[src/rtl/mem_arbiter.sv]
// Two-port (fetch / data) arbiter in front of a single-port synchronous memory.
// Data port has priority; a streak limit keeps fetch from starving.
module mem_arbiter #(
    parameter int AW        = 16,
    parameter int DW        = 16,
    parameter int MAXSTREAK = 2
) (
    input  logic          clk,
    input  logic          reset,
    input  logic          i_req,
    input  logic [AW-1:0] i_addr,
    output logic          i_ack,
    output logic [DW-1:0] i_rdata,
    input  logic          d_req,
    input  logic          d_we,
    input  logic [AW-1:0] d_addr,
    input  logic [DW-1:0] d_wdata,
    output logic          d_ack,
    output logic [DW-1:0] d_rdata,
    output logic [AW-1:0] mem_addr,
    output logic          mem_we,
    output logic [DW-1:0] mem_wdata,
    input  logic [DW-1:0] mem_rdata,
    output logic          busy
);

    localparam int SW = (MAXSTREAK < 1) ? 1 : $clog2(MAXSTREAK + 1);
    localparam logic [SW-1:0] MAXS = SW'(MAXSTREAK);

    typedef enum logic [1:0] {
        IDLE   = 2'd0,
        ACCESS = 2'd1,
        RESP   = 2'd2
    } state_t;

    state_t        state_r, state_s;
    logic          win_d_r, win_d_s;
    logic          grant_s;
    logic [SW-1:0] streak_r, streak_s;
    logic [AW-1:0] mem_addr_r;
    logic [DW-1:0] mem_wdata_r;
    logic          mem_we_r;
    logic          i_ack_r;
    logic          d_ack_r;
    logic          busy_r;

    // Next-state, winner selection and streak bookkeeping.
    always_comb begin
        state_s  = state_r;
        win_d_s  = win_d_r;
        grant_s  = 1'b0;
        streak_s = streak_r;
        case (state_r)
            IDLE: begin
                if (d_req && !(i_req && (streak_r == MAXS))) begin
                    grant_s = 1'b1;
                    win_d_s = 1'b1;
                end else if (i_req) begin
                    grant_s = 1'b1;
                    win_d_s = 1'b0;
                end else begin
                    grant_s = 1'b0;
                end
            end
            ACCESS: begin
                state_s = RESP;
            end
            RESP: begin
                // The port just acked is not eligible; only the other one may go straight back in.
                if (win_d_r && i_req) begin
                    grant_s = 1'b1;
                    win_d_s = 1'b0;
                end else if (!win_d_r && d_req) begin
                    grant_s = 1'b1;
                    win_d_s = 1'b1;
                end else begin
                    state_s = IDLE;
                end
            end
            default: begin
                state_s = IDLE;
            end
        endcase

        if (grant_s) begin
            state_s = ACCESS;
            if (win_d_s && i_req) begin
                streak_s = (streak_r == MAXS) ? MAXS : (streak_r + SW'(1));
            end else begin
                streak_s = {SW{1'b0}};
            end
        end else begin
            streak_s = streak_r;
        end
    end

    // State, winner and streak registers.
    always_ff @(posedge clk or posedge reset) begin
        if (reset) begin
            state_r  <= IDLE;
            win_d_r  <= 1'b0;
            streak_r <= {SW{1'b0}};
            busy_r   <= 1'b0;
        end else begin
            state_r  <= state_s;
            win_d_r  <= win_d_s;
            streak_r <= streak_s;
            busy_r   <= (state_s != IDLE);
        end
    end

    // Memory-side and ack registers; address/data are captured on grant and held otherwise.
    always_ff @(posedge clk or posedge reset) begin
        if (reset) begin
            mem_addr_r  <= {AW{1'b0}};
            mem_wdata_r <= {DW{1'b0}};
            mem_we_r    <= 1'b0;
            i_ack_r     <= 1'b0;
            d_ack_r     <= 1'b0;
        end else begin
            if (grant_s) begin
                mem_addr_r <= win_d_s ? d_addr : i_addr;
            end
            if (grant_s && win_d_s) begin
                mem_wdata_r <= d_wdata;
            end
            mem_we_r <= grant_s & win_d_s & d_we;
            i_ack_r  <= (state_r == ACCESS) & ~win_d_r;
            d_ack_r  <= (state_r == ACCESS) &  win_d_r;
        end
    end

    // Read data arrives from the memory in the RESP cycle, so it is steered rather than registered.
    assign i_rdata   = i_ack_r ? mem_rdata : {DW{1'b0}};
    assign d_rdata   = d_ack_r ? mem_rdata : {DW{1'b0}};
    assign i_ack     = i_ack_r;
    assign d_ack     = d_ack_r;
    assign mem_addr  = mem_addr_r;
    assign mem_wdata = mem_wdata_r;
    assign mem_we    = mem_we_r;
    assign busy      = busy_r;

endmodule

[config.mk]
export PLATFORM = asap7
export DESIGN_NAME = mem_arbiter
export DESIGN_NICKNAME = d
export VERILOG_FILES = /design/src/rtl/mem_arbiter.sv
export SDC_FILE = /design/constraint.sdc
export NUM_CORES = 1
export LEC_CHECK = 0
export BUFFER_PORTS_ARGS = -buffer_cell BUFx2_ASAP7_75t_R
export CAP_MARGIN = 15
export CORE_MARGIN = 1
export CORE_UTILIZATION = 39
export CORNER = BC
export DETAILED_ROUTE_END_ITERATION = 8
export GPL_TIMING_DRIVEN = 0
export HOLD_SLACK_MARGIN = 3.0
export PLACE_DENSITY = 0.72
export REMOVE_ABC_BUFFERS = 1
export SETUP_SLACK_MARGIN = 10.0
export SLEW_MARGIN = 5
export SYNTH_ARGS = -nofsm -noshare
export SYNTH_HDL_FRONTEND = slang
export SYNTH_SLANG_ARGS = --single-unit
[constraint.sdc]
# times in ps, capacitances in fF
create_clock -name clk -period 365 [get_ports clk]
set_input_delay 18.25 -clock clk [delete_from_list [all_inputs] [get_ports clk]]
set_output_delay 18.25 -clock clk [all_outputs]
set_load 0.5 [all_outputs]
# Yosys cells after proc, flatten, opt, wreduce, memory -nomap -nowiden
# Cells that the tools add are included.
op_classes:
  add_sub_neg: 1
  eq_ne: 3
  n_mux: 19
  bitwise_logic: 5
  n_reduce_logical: 10
op_table:
  columns: ["cell", "n"]
  rows:
  - ["two-way mux 16 bit", 3]
  - ["two-way mux 2 bit", 5]
  - ["two-way mux 1 bit", 8]
  - ["logical AND 1 bit", 6]
  - ["case mux 2 bit (3 select lines)", 1]
  - ["AND 1 bit", 4]
  - ["equality test 2 bit, second input constant", 2]
  - ["case mux 1 bit (2 select lines)", 2]
  - ["adder 2 x 1 -> 2 bit, second input constant", 1]
  - ["equality test 2 x 1 -> 1 bit, second input constant", 1]
  - ["zero test 1 bit", 2]
  - ["zero test 2 bit", 1]
  - ["nonzero test 2 bit", 1]
  - ["NOT 1 bit", 1]
word_totals:
  register_bits: 41

# Logic depth before layout (Yosys ltp)
# Gate-level depths: netlist (run 1).
depth:
  ltp_word: 8
  mapped_depth: 7

# Least setup slack after synthesis (run 1)
# No wires, ideal clock.
synth_timing:
  path_type: "register to register"
  from: "register state_r[1]"
  to: "register streak_r[1]"
  setup_time_ps: 14.8
  arrival_time_ps: 191.2
  required_time_ps: 350.2
  setup_slack_ps: 159.0
  path_stages_with_launch: 8
  path_cell_list: "DFFASRHQNx1 -> OA21x2 -> OA21x2 -> OAI21x1 -> INVx4 -> BUFx6f -> AND4x1 -> AO221x2"
synth_via:
  elab_chain_len: 4
  word_cells_on_any_way: 6
synth_lines:
  columns: ["item", "line_no", "rtl"]
  rows:
  - ["start, declared", "36", "state_t state_r, state_s;"]
  - ["start signal, assigned", "105", "state_r <= state_s;"]
  - ["equality test 2 bit or zero test 2 bit (tied branches)", "53", "case (state_r)"]
  - ["case mux 1 bit (2 select lines) *", "53", null]
  - ["named net win_d_s", "37", "logic win_d_r, win_d_s;"]
  - ["logical AND 1 bit *", "87", "if (win_d_s && i_req) begin"]
  - ["two-way mux 2 bit *", "87", null]
  - ["end signal, assigned", "102", "streak_r <= {SW{1'b0}};"]
  - ["end signal, assigned", "107", "streak_r <= streak_s;"]
  - ["end, declared", "39", "logic [SW-1:0] streak_r, streak_s;"]
# Mark *: on every way through the listed nets, which the timed path passes. The rest lies on a longest branch.
# A chain may end at the register's enable or synchronous reset.

# Final worst setup path (run 1)
layout_timing:
  from: "register state_r[1]"
  to: "register streak_r[1]"
layout_via:
  elab_chain_len: 4
  word_cells_on_any_way: 6
layout_lines:
  columns: ["item", "line_no"]
  rows:
  - ["equality test 2 bit or zero test 2 bit (tied branches)", "53"]
  - ["case mux 1 bit (2 select lines)", "53"]
  - ["logical AND 1 bit", "87"]
  - ["two-way mux 2 bit", "87"]
# Several ways; a longest one is shown, not always the timed one.

==> results of run 1 <==
==> per-stage QoR <==
stage | util, % | cell area [um^2] | worst slack (ps) | hold slack [ps]
after floorplan | - | 32.0 | 103 | 17.7
after global placement | 56.9 | 43.8 | 70.2 | 30.0
after detailed placement | 57.4 | 44.2 | 67.7 | 30.3
after CTS | 60.3 | 46.4 | 65.6 | 3.09
after global routing | 61.3 | 47.2 | 51.3 | 3.08
final | 61.3 | 47.2 | 66.2 | 4.66
==> logic make-up (layout without fill, tap and decap cells) <==
family	Yosys count	after routing	synth area share [%]
DFF	41	41	49.9
other	1	41	0.140
buffers and inverters	55	223	9.13
and+or+nand+nor	94	94	26.8
AOI/OAI and AO/OA	40	40	14.0
==> layout by cell type (no fill, tap or decap) <==
master,count
OR3x1,34
NAND2x1,18
INVx4,1
OA21x2,19
NAND3x1,1
AND4x1,3
DFFASRHQNx1,41
AND3x1,2
OAI21x1,2
AO221x2,1
BUFx12f,1
TIEHIx1,41
AO21x1,2
BUFx6f,1
OA211x2,16
AND2x2,35
OR2x2,1
INVx1,43
BUFx2,177
==> flip-flops by register name, indices dropped and copies added, names as in the netlist <==
signal,cells
mem_we,1
d_ack,1
streak_r,2
mem_addr,16
win_d_r,1
i_ack,1
mem_wdata,16
busy,1
state_r,2
==> power groups by stage <==
stage	clock, mW	combinational, mW	sequential, mW
2_1_floorplan	0	0.343	0.343
3_3_place_gp	0	0.504	0.348
3_5_place_dp	0	0.511	0.348
4_1_cts	0.0815	0.517	0.343
5_1_grt	0.0861	0.545	0.347
6_report	0.0800	0.517	0.342
==> synthesized netlist by cell type <==
cell type	number	area, um^2
BUFx6f	1	0.146
OAI21x1	2	0.233
INVx4	1	0.0875
DFFASRHQNx1	41	15.5
NAND2x1	18	1.57
OR2x2	1	0.0875
OA21x2	19	1.94
AO21x1	2	0.175
OA211x2	16	1.87
TIEHIx1	1	0.0437
AND3x1	2	0.175
INVx1	43	1.88
BUFx2	10	0.729
AND4x1	3	0.306
OR3x1	34	2.97
NAND3x1	1	0.160
AO221x2	1	0.160
AND2x2	35	3.06
==> worst reg2reg max path: stages, from the launching register on <==
cell and delay [ps]:
DFFASRHQNx1 61, OR3x1 18, AND2x2 15, OAI21x1 54, INVx1 79, AND4x1 38
AO221x2 23
==> path summary, 6_finish.rpt <==
kind / slack [ps] / start / endpoint
setup / recovery: 66 / state_r[1]$_DFF_PP0_ / streak_r[1]$_DFFE_PP0P_
hold / removal: 5 / d_wdata[5] / mem_wdata[5]$_DFFE_PP0P_
setup reg to reg: 66 / state_r[1]$_DFF_PP0_ / streak_r[1]$_DFFE_PP0P_
hold reg to reg: 48 / win_d_r$_DFF_PP0_ / i_ack$_DFF_PP0_
max in group asynchronous: 307 / reset / state_r[0]$_DFF_PP0_
min in group asynchronous: 7 / reset / mem_wdata[1]$_DFFE_PP0P_
==> cell type report <==
class / instances / area (um^2) / area share (%)
sequential: 41 / 15.5 / 32.9
tap: 64 / 1.87 / 3.95
timing repair buffer: 171 / 12.7 / 27.0
multi-input combinational: 134 / 12.7 / 26.9
clock buffer: 8 / 0.583 / 1.24
inverter: 44 / 1.97 / 4.17
tie: 41 / 1.79 / 3.80
==> routing by layer <==
layer / share of wire, % / wire (um) / vias to the layer above / global-route usage (%)
M1: - / - / 1110 / -
M2: 33 / 252 / 1408 / 15.1
M3: 46 / 351 / 196 / 14.2
M4: 13 / 103 / 76 / 4.85
M5: 7.2 / 55 / 0 / 3.49
M6: 0 / 0 / 0 / 0
M7: 0 / 0 / - / 0
==> results.tsv, run 1 <==
metric	value	unit
Root Buffer	BUFx2	
Arr. time, crit path	325	ps
hold depth	3	
Worst-path clk slew	24	ps
largest net degree at the start of global routing	36	
starting density of the core	40.5	%
final setup fails	0	
Pre-Repair DR Iteration Count	3	
cell count after synthesis	231	
max cap viols	0	
global-route wire length before repair	1.20	mm
Largest delay share family, worst path	compound AO/OA/AOI/OAI gates	
Layout Skew	3.66	ps
Worst Path Buf+Inv	1	
Die H	10.9	um
ratio of cells with drive above 1 in the final layout	57.4	%
FILL cells	444	
Hold/Removal Path Class	input port to flop	
Internal	0.612	mW
CTS Buf Count	5	
I/O Pins	137	
CTS tree	built	
Syn. warnings	1	
gr usage total	7.60	%
post_cts resized	0	
number of global-route vias before repair	2700	
CTS Hold Bufs	22	
placer congestion estimate	0.524	
Max-slew headroom	31.4	%
RSZ-0062 raised after global routing	no	
pwr/cell area	19900	nW/um^2
Pleak	24.5	nW
crit share post-route	81.9	%
Combinational Power Share	55.0	%
worst path cell trace	OR3x1 -> AND2x2 -> OAI21x1 -> INVx1 -> AND4x1 -> AO221x2	
Post-DRT Antenna Nets	0	
drt total wl	763	um
die width	10.9	um
setup TNS	0	ps
CP max stage cell	INVx1	
wire per inst	1.52	um
Startpoint Class	flop	
synthesized area	31.1	um^2
Vias/cell	5.55	
final total power	0.940	mW
Min Clock Period, post-route	299	ps
sequential share of power	36.4	%
Required @ worst endpoint	391	ps
Max Root-Sink Buffers	2	
max-slew violations	0	
Rows	32	
Fin. Hold Viols	0	
vias	2790	
switching portion of total power	34.8	%
full die area	120	um^2
gr ovfl total	0	
Yosys cell types	18	
pin slew with the least headroom to its limit	220	ps
PortBufs	136	
CTS sink cnt	41	
nets	507	
CTS H-tree lvls	2	
Core ar.	77.0	um^2
Setup Crit Path Kind	flop to flop	
worst skew pair latency	39	ps
post-detail-place hpwl	580	um
VDD IR max	0.00434	V
post-synthesis register bit count	41	
diode count	0	
Crit path depth	6	
Initial DRC Count	63	
cells on worst reg2reg path	6	
P_sw	0.327	mW
crit path max fanout	35	
DRC viols	0	
kind of end point of the critical path	flop	
Non-Filler Instances	503	
max frequency	3350	MHz
area grow syn2layout	51.5	%
status	completed	
Avg Cell Area, Syn	0.135	um^2
Clk pwr share	8.5	%
sequential area share after synthesis	49.9	%
Setup Buffers After CTS	0	
placed insts	462	
Crit path largest cell delay	77	ps
Power figures use the tool's default switching activity.
==> inputs of run 2 (changes only) <==
--- a/config.mk
+++ b/config.mk
@@ -13,7 +13,7 @@
 export DETAILED_ROUTE_END_ITERATION = 8
 export GPL_TIMING_DRIVEN = 0
 export HOLD_SLACK_MARGIN = 3.0
-export PLACE_DENSITY = 0.72
+export PLACE_DENSITY = 0.75
 export REMOVE_ABC_BUFFERS = 1
 export SETUP_SLACK_MARGIN = 10.0
 export SLEW_MARGIN = 5
==> constraint.sdc (replaced) <==
# times in ps, capacitances in fF
create_clock -name clk -period 255 [get_ports clk]
set_input_delay 12.75 -clock clk [delete_from_list [all_inputs] [get_ports clk]]
set_output_delay 12.75 -clock clk [all_outputs]
set_load 0.5 [all_outputs]
==> run 2 against run 1 <==
Combinational power rose by 51%. Sequential power grew 44%. Clock power grew 43%. Critical endpoint unchanged.
==> results.tsv, run 2 (synthesis gave the netlist of run 1 again) <==
metric	value	unit
Core ar.	77.0	um^2
Vias/cell	5.52	
worst skew pair latency	38	ps
hold endpoint	mem_we$_DFF_PP0_	
CTS tree	built	
placer congestion estimate	0.524	
leading cell type in the layout, fill and taps excluded	BUFx2	
worst path cell trace	OR3x1 -> AND2x2 -> OAI21x1 -> INVx3 -> AND4x1 -> AO221x2	
commonest cells after routing, fill and taps aside	BUFx2, INVx1, DFFASRHQNx1, TIEHIx1, AND2x2	
diode count	0	
hold slack	6.46	ps
global-route wire length before repair	1.36	mm
final setup fails	0	
capturing point of the worst reg2reg path	streak_r[1]$_DFFE_PP0P_	
hold depth	4	
crit path max fanout	19	
Root Buffer	BUFx2	
Rows	32	
RSZ-0062 raised after global routing	no	
DRC viols	0	
drt total wl	825	um
area grow syn2layout	55.6	%
max-slew violations	0	
Max Root-Sink Buffers	2	
Worst-path clk slew	24	ps
DR WL M3	393	um
Post-DRT Antenna Nets	0	
Min Clock Period, post-route	216	ps
Pleak	25.4	nW
ratio of cells with drive above 1 in the final layout	58.7	%
CP max stage cell	DFFASRHQNx1	
number of global-route vias before repair	2862	
crit share post-route	84.7	%
VDD IR max	0.00595	V
Fin. Hold Viols	0	
Worst Setup Slack, final	39.0	ps
CTS H-tree lvls	2	
pin slew with the least headroom to its limit	117	ps
largest net degree at the start of global routing	33	
DP Worst Slack	-39.3	ps
starting density of the core	40.5	%
r2r startpoint	state_r[1]$_DFF_PP0_	
vias	2836	
PortBufs	136	
max cap viols	0	
gr ovfl total	0	
Arr. time, crit path	242	ps
final total power	1.39	mW
Pre-Repair DR Iteration Count	4	
cells on worst reg2reg path	6	
Initial DRC Count	104	
die width	10.9	um
status	completed	
Setup Crit Path Kind	flop to flop	
Reg2Reg Setup Slack	39	ps
Crit path largest cell delay	60	ps
full die area	120	um^2
post-detail-place hpwl	590	um
worst hold start	d_we	
gr usage total	8.61	%
CTS Buf Count	5	
I/O Pins	137	
Finished Cell Area	48.5	um^2
kind of end point of the critical path	flop	
Max-slew headroom	63.5	%
pwr/cell area	28600	nW/um^2
M4 WL	95	um
max frequency	4630	MHz
Die H	10.9	um
Layout Skew	3.06	ps
Hold/Removal Path Class	input port to flop	
Required @ worst endpoint	280	ps
Startpoint Class	flop	
wire per inst	1.61	um
CTS sink cnt	41	
DRT M2 WL	280	um
dpl cell area	44.4	um^2
nets	518	
==> run 2: how the worst max path moves through the flow <==
stage | slack [ps] | start | end | cells past startpoint
2_1_floorplan | -7 | state_r[1]$_DFF_PP0_ | streak_r[1]$_DFFE_PP0P_ | 6
3_3_place_gp | -37 | state_r[1]$_DFF_PP0_ | streak_r[1]$_DFFE_PP0P_ | 6
3_5_place_dp | -39 | state_r[1]$_DFF_PP0_ | streak_r[1]$_DFFE_PP0P_ | 6
4_1_cts | 14 | state_r[1]$_DFF_PP0_ | streak_r[1]$_DFFE_PP0P_ | 6
5_1_grt | 33 | state_r[1]$_DFF_PP0_ | streak_r[1]$_DFFE_PP0P_ | 6
6_report | 39 | state_r[1]$_DFF_PP0_ | streak_r[1]$_DFFE_PP0P_ | 6
==> run 2: metrics by stage <==
stage / TNS [ps] / instances / util (%)
floorplan: -7.07 / 260 / -
global placement: -404 / 460 / 56.9
finish: 0 / 514 / 63.0
global route: 0 / 514 / 63.0
CTS: 0 / 508 / 62.3
detailed placement: -433 / 462 / 57.7
==> run 2: power by group <==
group	internal, mW	switching (mW)
registers	0.419	0.0730
logic	0.436	0.343
clock network	0.0414	0.0728
==> run 2: critical path: cells and delay by family, from the launching register on <==
family,cells,cell delay [ps]
DFF,1,60
buffers and inverters,1,28
and+or+nand+nor,3,65
AOI/OAI and AO/OA,2,47
==> run 2: metal layers <==
| metal | track usage (%) | share of wire (%) | vias to the layer above |
|---|---|---|---|
| M1 | - | - | 1133 |
| M2 | 17.0 | 34 | 1431 |
| M3 | 17.4 | 48 | 200 |
| M4 | 4.39 | 12 | 72 |
| M5 | 3.42 | 6.7 | 0 |
| M6 | 0 | 0 | 0 |
| M7 | 0 | 0 | - |
==> run 2: layout make-up <==
cell class	instances	area, um^2
tap	64	1.87
multi-input combinational	135	13.0
inverter	44	2.00
clock buffer	8	0.583
tie	41	1.79
fill	453	28.5
sequential	41	15.5
timing repair buffer	181	13.7
==> run 2: repair_timing <==
item | CTS | global route
setup endpoints to repair | 30 | 16
gates resized for setup | 3 | 0
cloned | 1 | 0
setup buffers | 0 | 6
hold endpoints to repair | 38 | 0
pin swaps | 0 | 1
hold buffers | 37 | 0
==> inputs of run 3 (changes only) <==
==> constraint.sdc (replaced) <==
# times in ps, capacitances in fF
create_clock -name clk -period 180 [get_ports clk]
set_input_delay 9 -clock clk [delete_from_list [all_inputs] [get_ports clk]]
set_output_delay 9 -clock clk [all_outputs]
set_load 0.5 [all_outputs]
==> run 3 against run 2 <==
The run now ends with setup timing unresolved. Setup slack worse by 51 ps. Final area grew 7.2%. Combinational power grew 71%. Routed wire length grew 9.5%. Largest cell class is now buffers. Sequential power increased by 42%. Largest power group unchanged.
==> results.tsv, run 3 (synthesis gave the netlist of run 1 again) <==
metric	value	unit
hold endpoint	mem_addr[5]$_DFFE_PP0P_	
switching portion of total power	35.4	%
Hold/Removal Path Class	input port to flop	
Clk pwr share	7.4	%
violated checks	setup timing	
CTS Buf Count	5	
FILL cells	413	
full die area	120	um^2
die width	10.9	um
drt total wl	903	um
Max Root-Sink Buffers	2	
vias	2998	
Rows	32	
Setup Crit Path Kind	flop to flop	
Die H	10.9	um
Finished Cell Area	52.0	um^2
pwr/cell area	42200	nW/um^2
Core ar.	77.0	um^2
number of global-route vias before repair	3051	
DRT M2 WL	292	um
RSZ-0062 raised after global routing	yes	
hold depth	3	
Arr. time, crit path	227	ps
leading cell type in the layout, fill and taps excluded	BUFx2	
Combinational Power Share	60.7	%
Internal	1.42	mW
max-slew violations	0	
Fin. Hold Viols	0	
cells on worst reg2reg path	8	
sequential share of power	31.9	%
nets	538	
Pre-Repair DR Iteration Count	3	
dpl cell area	44.4	um^2
I/O Pins	137	
M4 WL	106	um
Max-slew headroom	84.6	%
final total power	2.19	mW
Layout Skew	3.00	ps
P_sw	0.777	mW
Worst Setup Slack, final	-11.6	ps
max cap viols	0	
Required @ worst endpoint	216	ps
area grow syn2layout	66.9	%
post-detail-place hpwl	590	um
CTS sink cnt	41	
CTS tree	built	
DR WL M3	443	um
gr ovfl total	0	
final setup fails	26	
crit path max fanout	7	
largest net degree at the start of global routing	22	
DRC viols	0	
Vias/cell	5.61	
starting density of the core	40.5	%
ratio of cells with drive above 1 in the final layout	61.9	%
kind of end point of the critical path	flop	
pin slew with the least headroom to its limit	49.4	ps
capturing point of the worst reg2reg path	mem_addr[11]$_DFFE_PP0P_	
wire per inst	1.69	um
worst skew pair latency	38	ps
setup TNS	-177	ps
Min Clock Period, post-route	192	ps
Worst-path clk slew	26	ps
Post-DRT Antenna Nets	0	
commonest cells after routing, fill and taps aside	BUFx2, DFFASRHQNx1, TIEHIx1	
crit share post-route	106	%
Initial DRC Count	114	
Max Used Layer	M5	
Reg2Reg Setup Slack	-12	ps
global-route wire length before repair	1.47	mm
Pleak	29.2	nW
max frequency	5220	MHz
status	complete, but fails checks	
r2r startpoint	state_r[1]$_DFF_PP0_	
CTS H-tree lvls	2	
VDD IR max	0.00999	V
worst hold start	i_addr[5]	
PortBufs	136	
placer congestion estimate	0.524	
Root Buffer	BUFx2	
diode count	0	
gr usage total	9.35	%
Startpoint Class	flop	
## run 3: cell types whose count changed in the layout (fill, tap and decap cells not counted), moves of 2 or more
cell and delta:
BUFx6f +13, NAND2x2 +5, BUFx3 +2, NAND3x2 +2, INVx1 -2, INVx2 +2
NAND2x1 -5
## run 3: per-stage QoR
| stage | utilization [%] | cells | setup slack [ps] | hold slack [ps] |
|---|---|---|---|---|
| 6_report | 67.5 | 534 | -11.6 | 5.29 |
| 5_1_grt | 67.5 | 534 | -17.4 | 3.10 |
| 4_1_cts | 66.5 | 530 | -11.2 | 5.12 |
| 3_5_place_dp | 57.7 | 462 | -114 | 21.3 |
| 3_3_place_gp | 56.9 | 460 | -112 | 21.1 |
| 2_1_floorplan | - | 260 | -82.1 | 8.46 |
## run 3: worst max-delay path by stage
stage                                    start                        to  depth (start not counted)
after CTS                 state_r[1]$_DFF_PP0_  mem_addr[11]$_DFFE_PP0P_                          8
after global routing      state_r[1]$_DFF_PP0_   streak_r[1]$_DFFE_PP0P_                          8
after floorplan           state_r[1]$_DFF_PP0_   streak_r[1]$_DFFE_PP0P_                          6
after global placement    state_r[1]$_DFF_PP0_   streak_r[1]$_DFFE_PP0P_                          6
after detailed placement  state_r[1]$_DFF_PP0_   streak_r[1]$_DFFE_PP0P_                          6
final                     state_r[1]$_DFF_PP0_  mem_addr[11]$_DFFE_PP0P_                          8
## run 3: what timing repair did
item / CTS / global route
hold buffers: 38 / 0
setup endpoints to repair: 37 / 66
pin swaps: 9 / 8
resized for setup: 21 / 7
endpoints found under the hold margin: 39 / 0
setup buffers: 16 / 3
gates cloned: 6 / 1
## run 3: power groups by stage
stage / Combinational, mW / Clock [mW] / Sequential, mW
2_1_floorplan: 0.695 / 0 / 0.696
3_3_place_gp: 1.02 / 0 / 0.704
3_5_place_dp: 1.04 / 0 / 0.706
4_1_cts: 1.29 / 0.164 / 0.695
5_1_grt: 1.39 / 0.173 / 0.709
6_report: 1.33 / 0.162 / 0.700
## run 3: cell type report
type,instances,area [um^2],area share [%]
multi-input combinational,138,14.0,27.0
timing repair buffer,198,16.1,31.0
clock buffer,8,0.583,1.12
sequential,41,15.5,29.9
tap,64,1.87,3.59
tie,41,1.79,3.45
inverter,44,2.03,3.90
## run 3: routing by layer
layer,GRT usage [%],vias up
M5,4.00,0
M3,19.2,219
M1,-,1177
M7,0,-
M6,0,0
M2,18.1,1528
M4,4.42,74
## run 3: critical path: stages (launching register included)
cell and delay (ps):
DFFASRHQNx1 53, BUFx6f 17, NAND2x2 6, OA21x2 18, OAI21x1 18, INVx4 12
BUFx6f 16, OR3x1 20, OA211x2 25
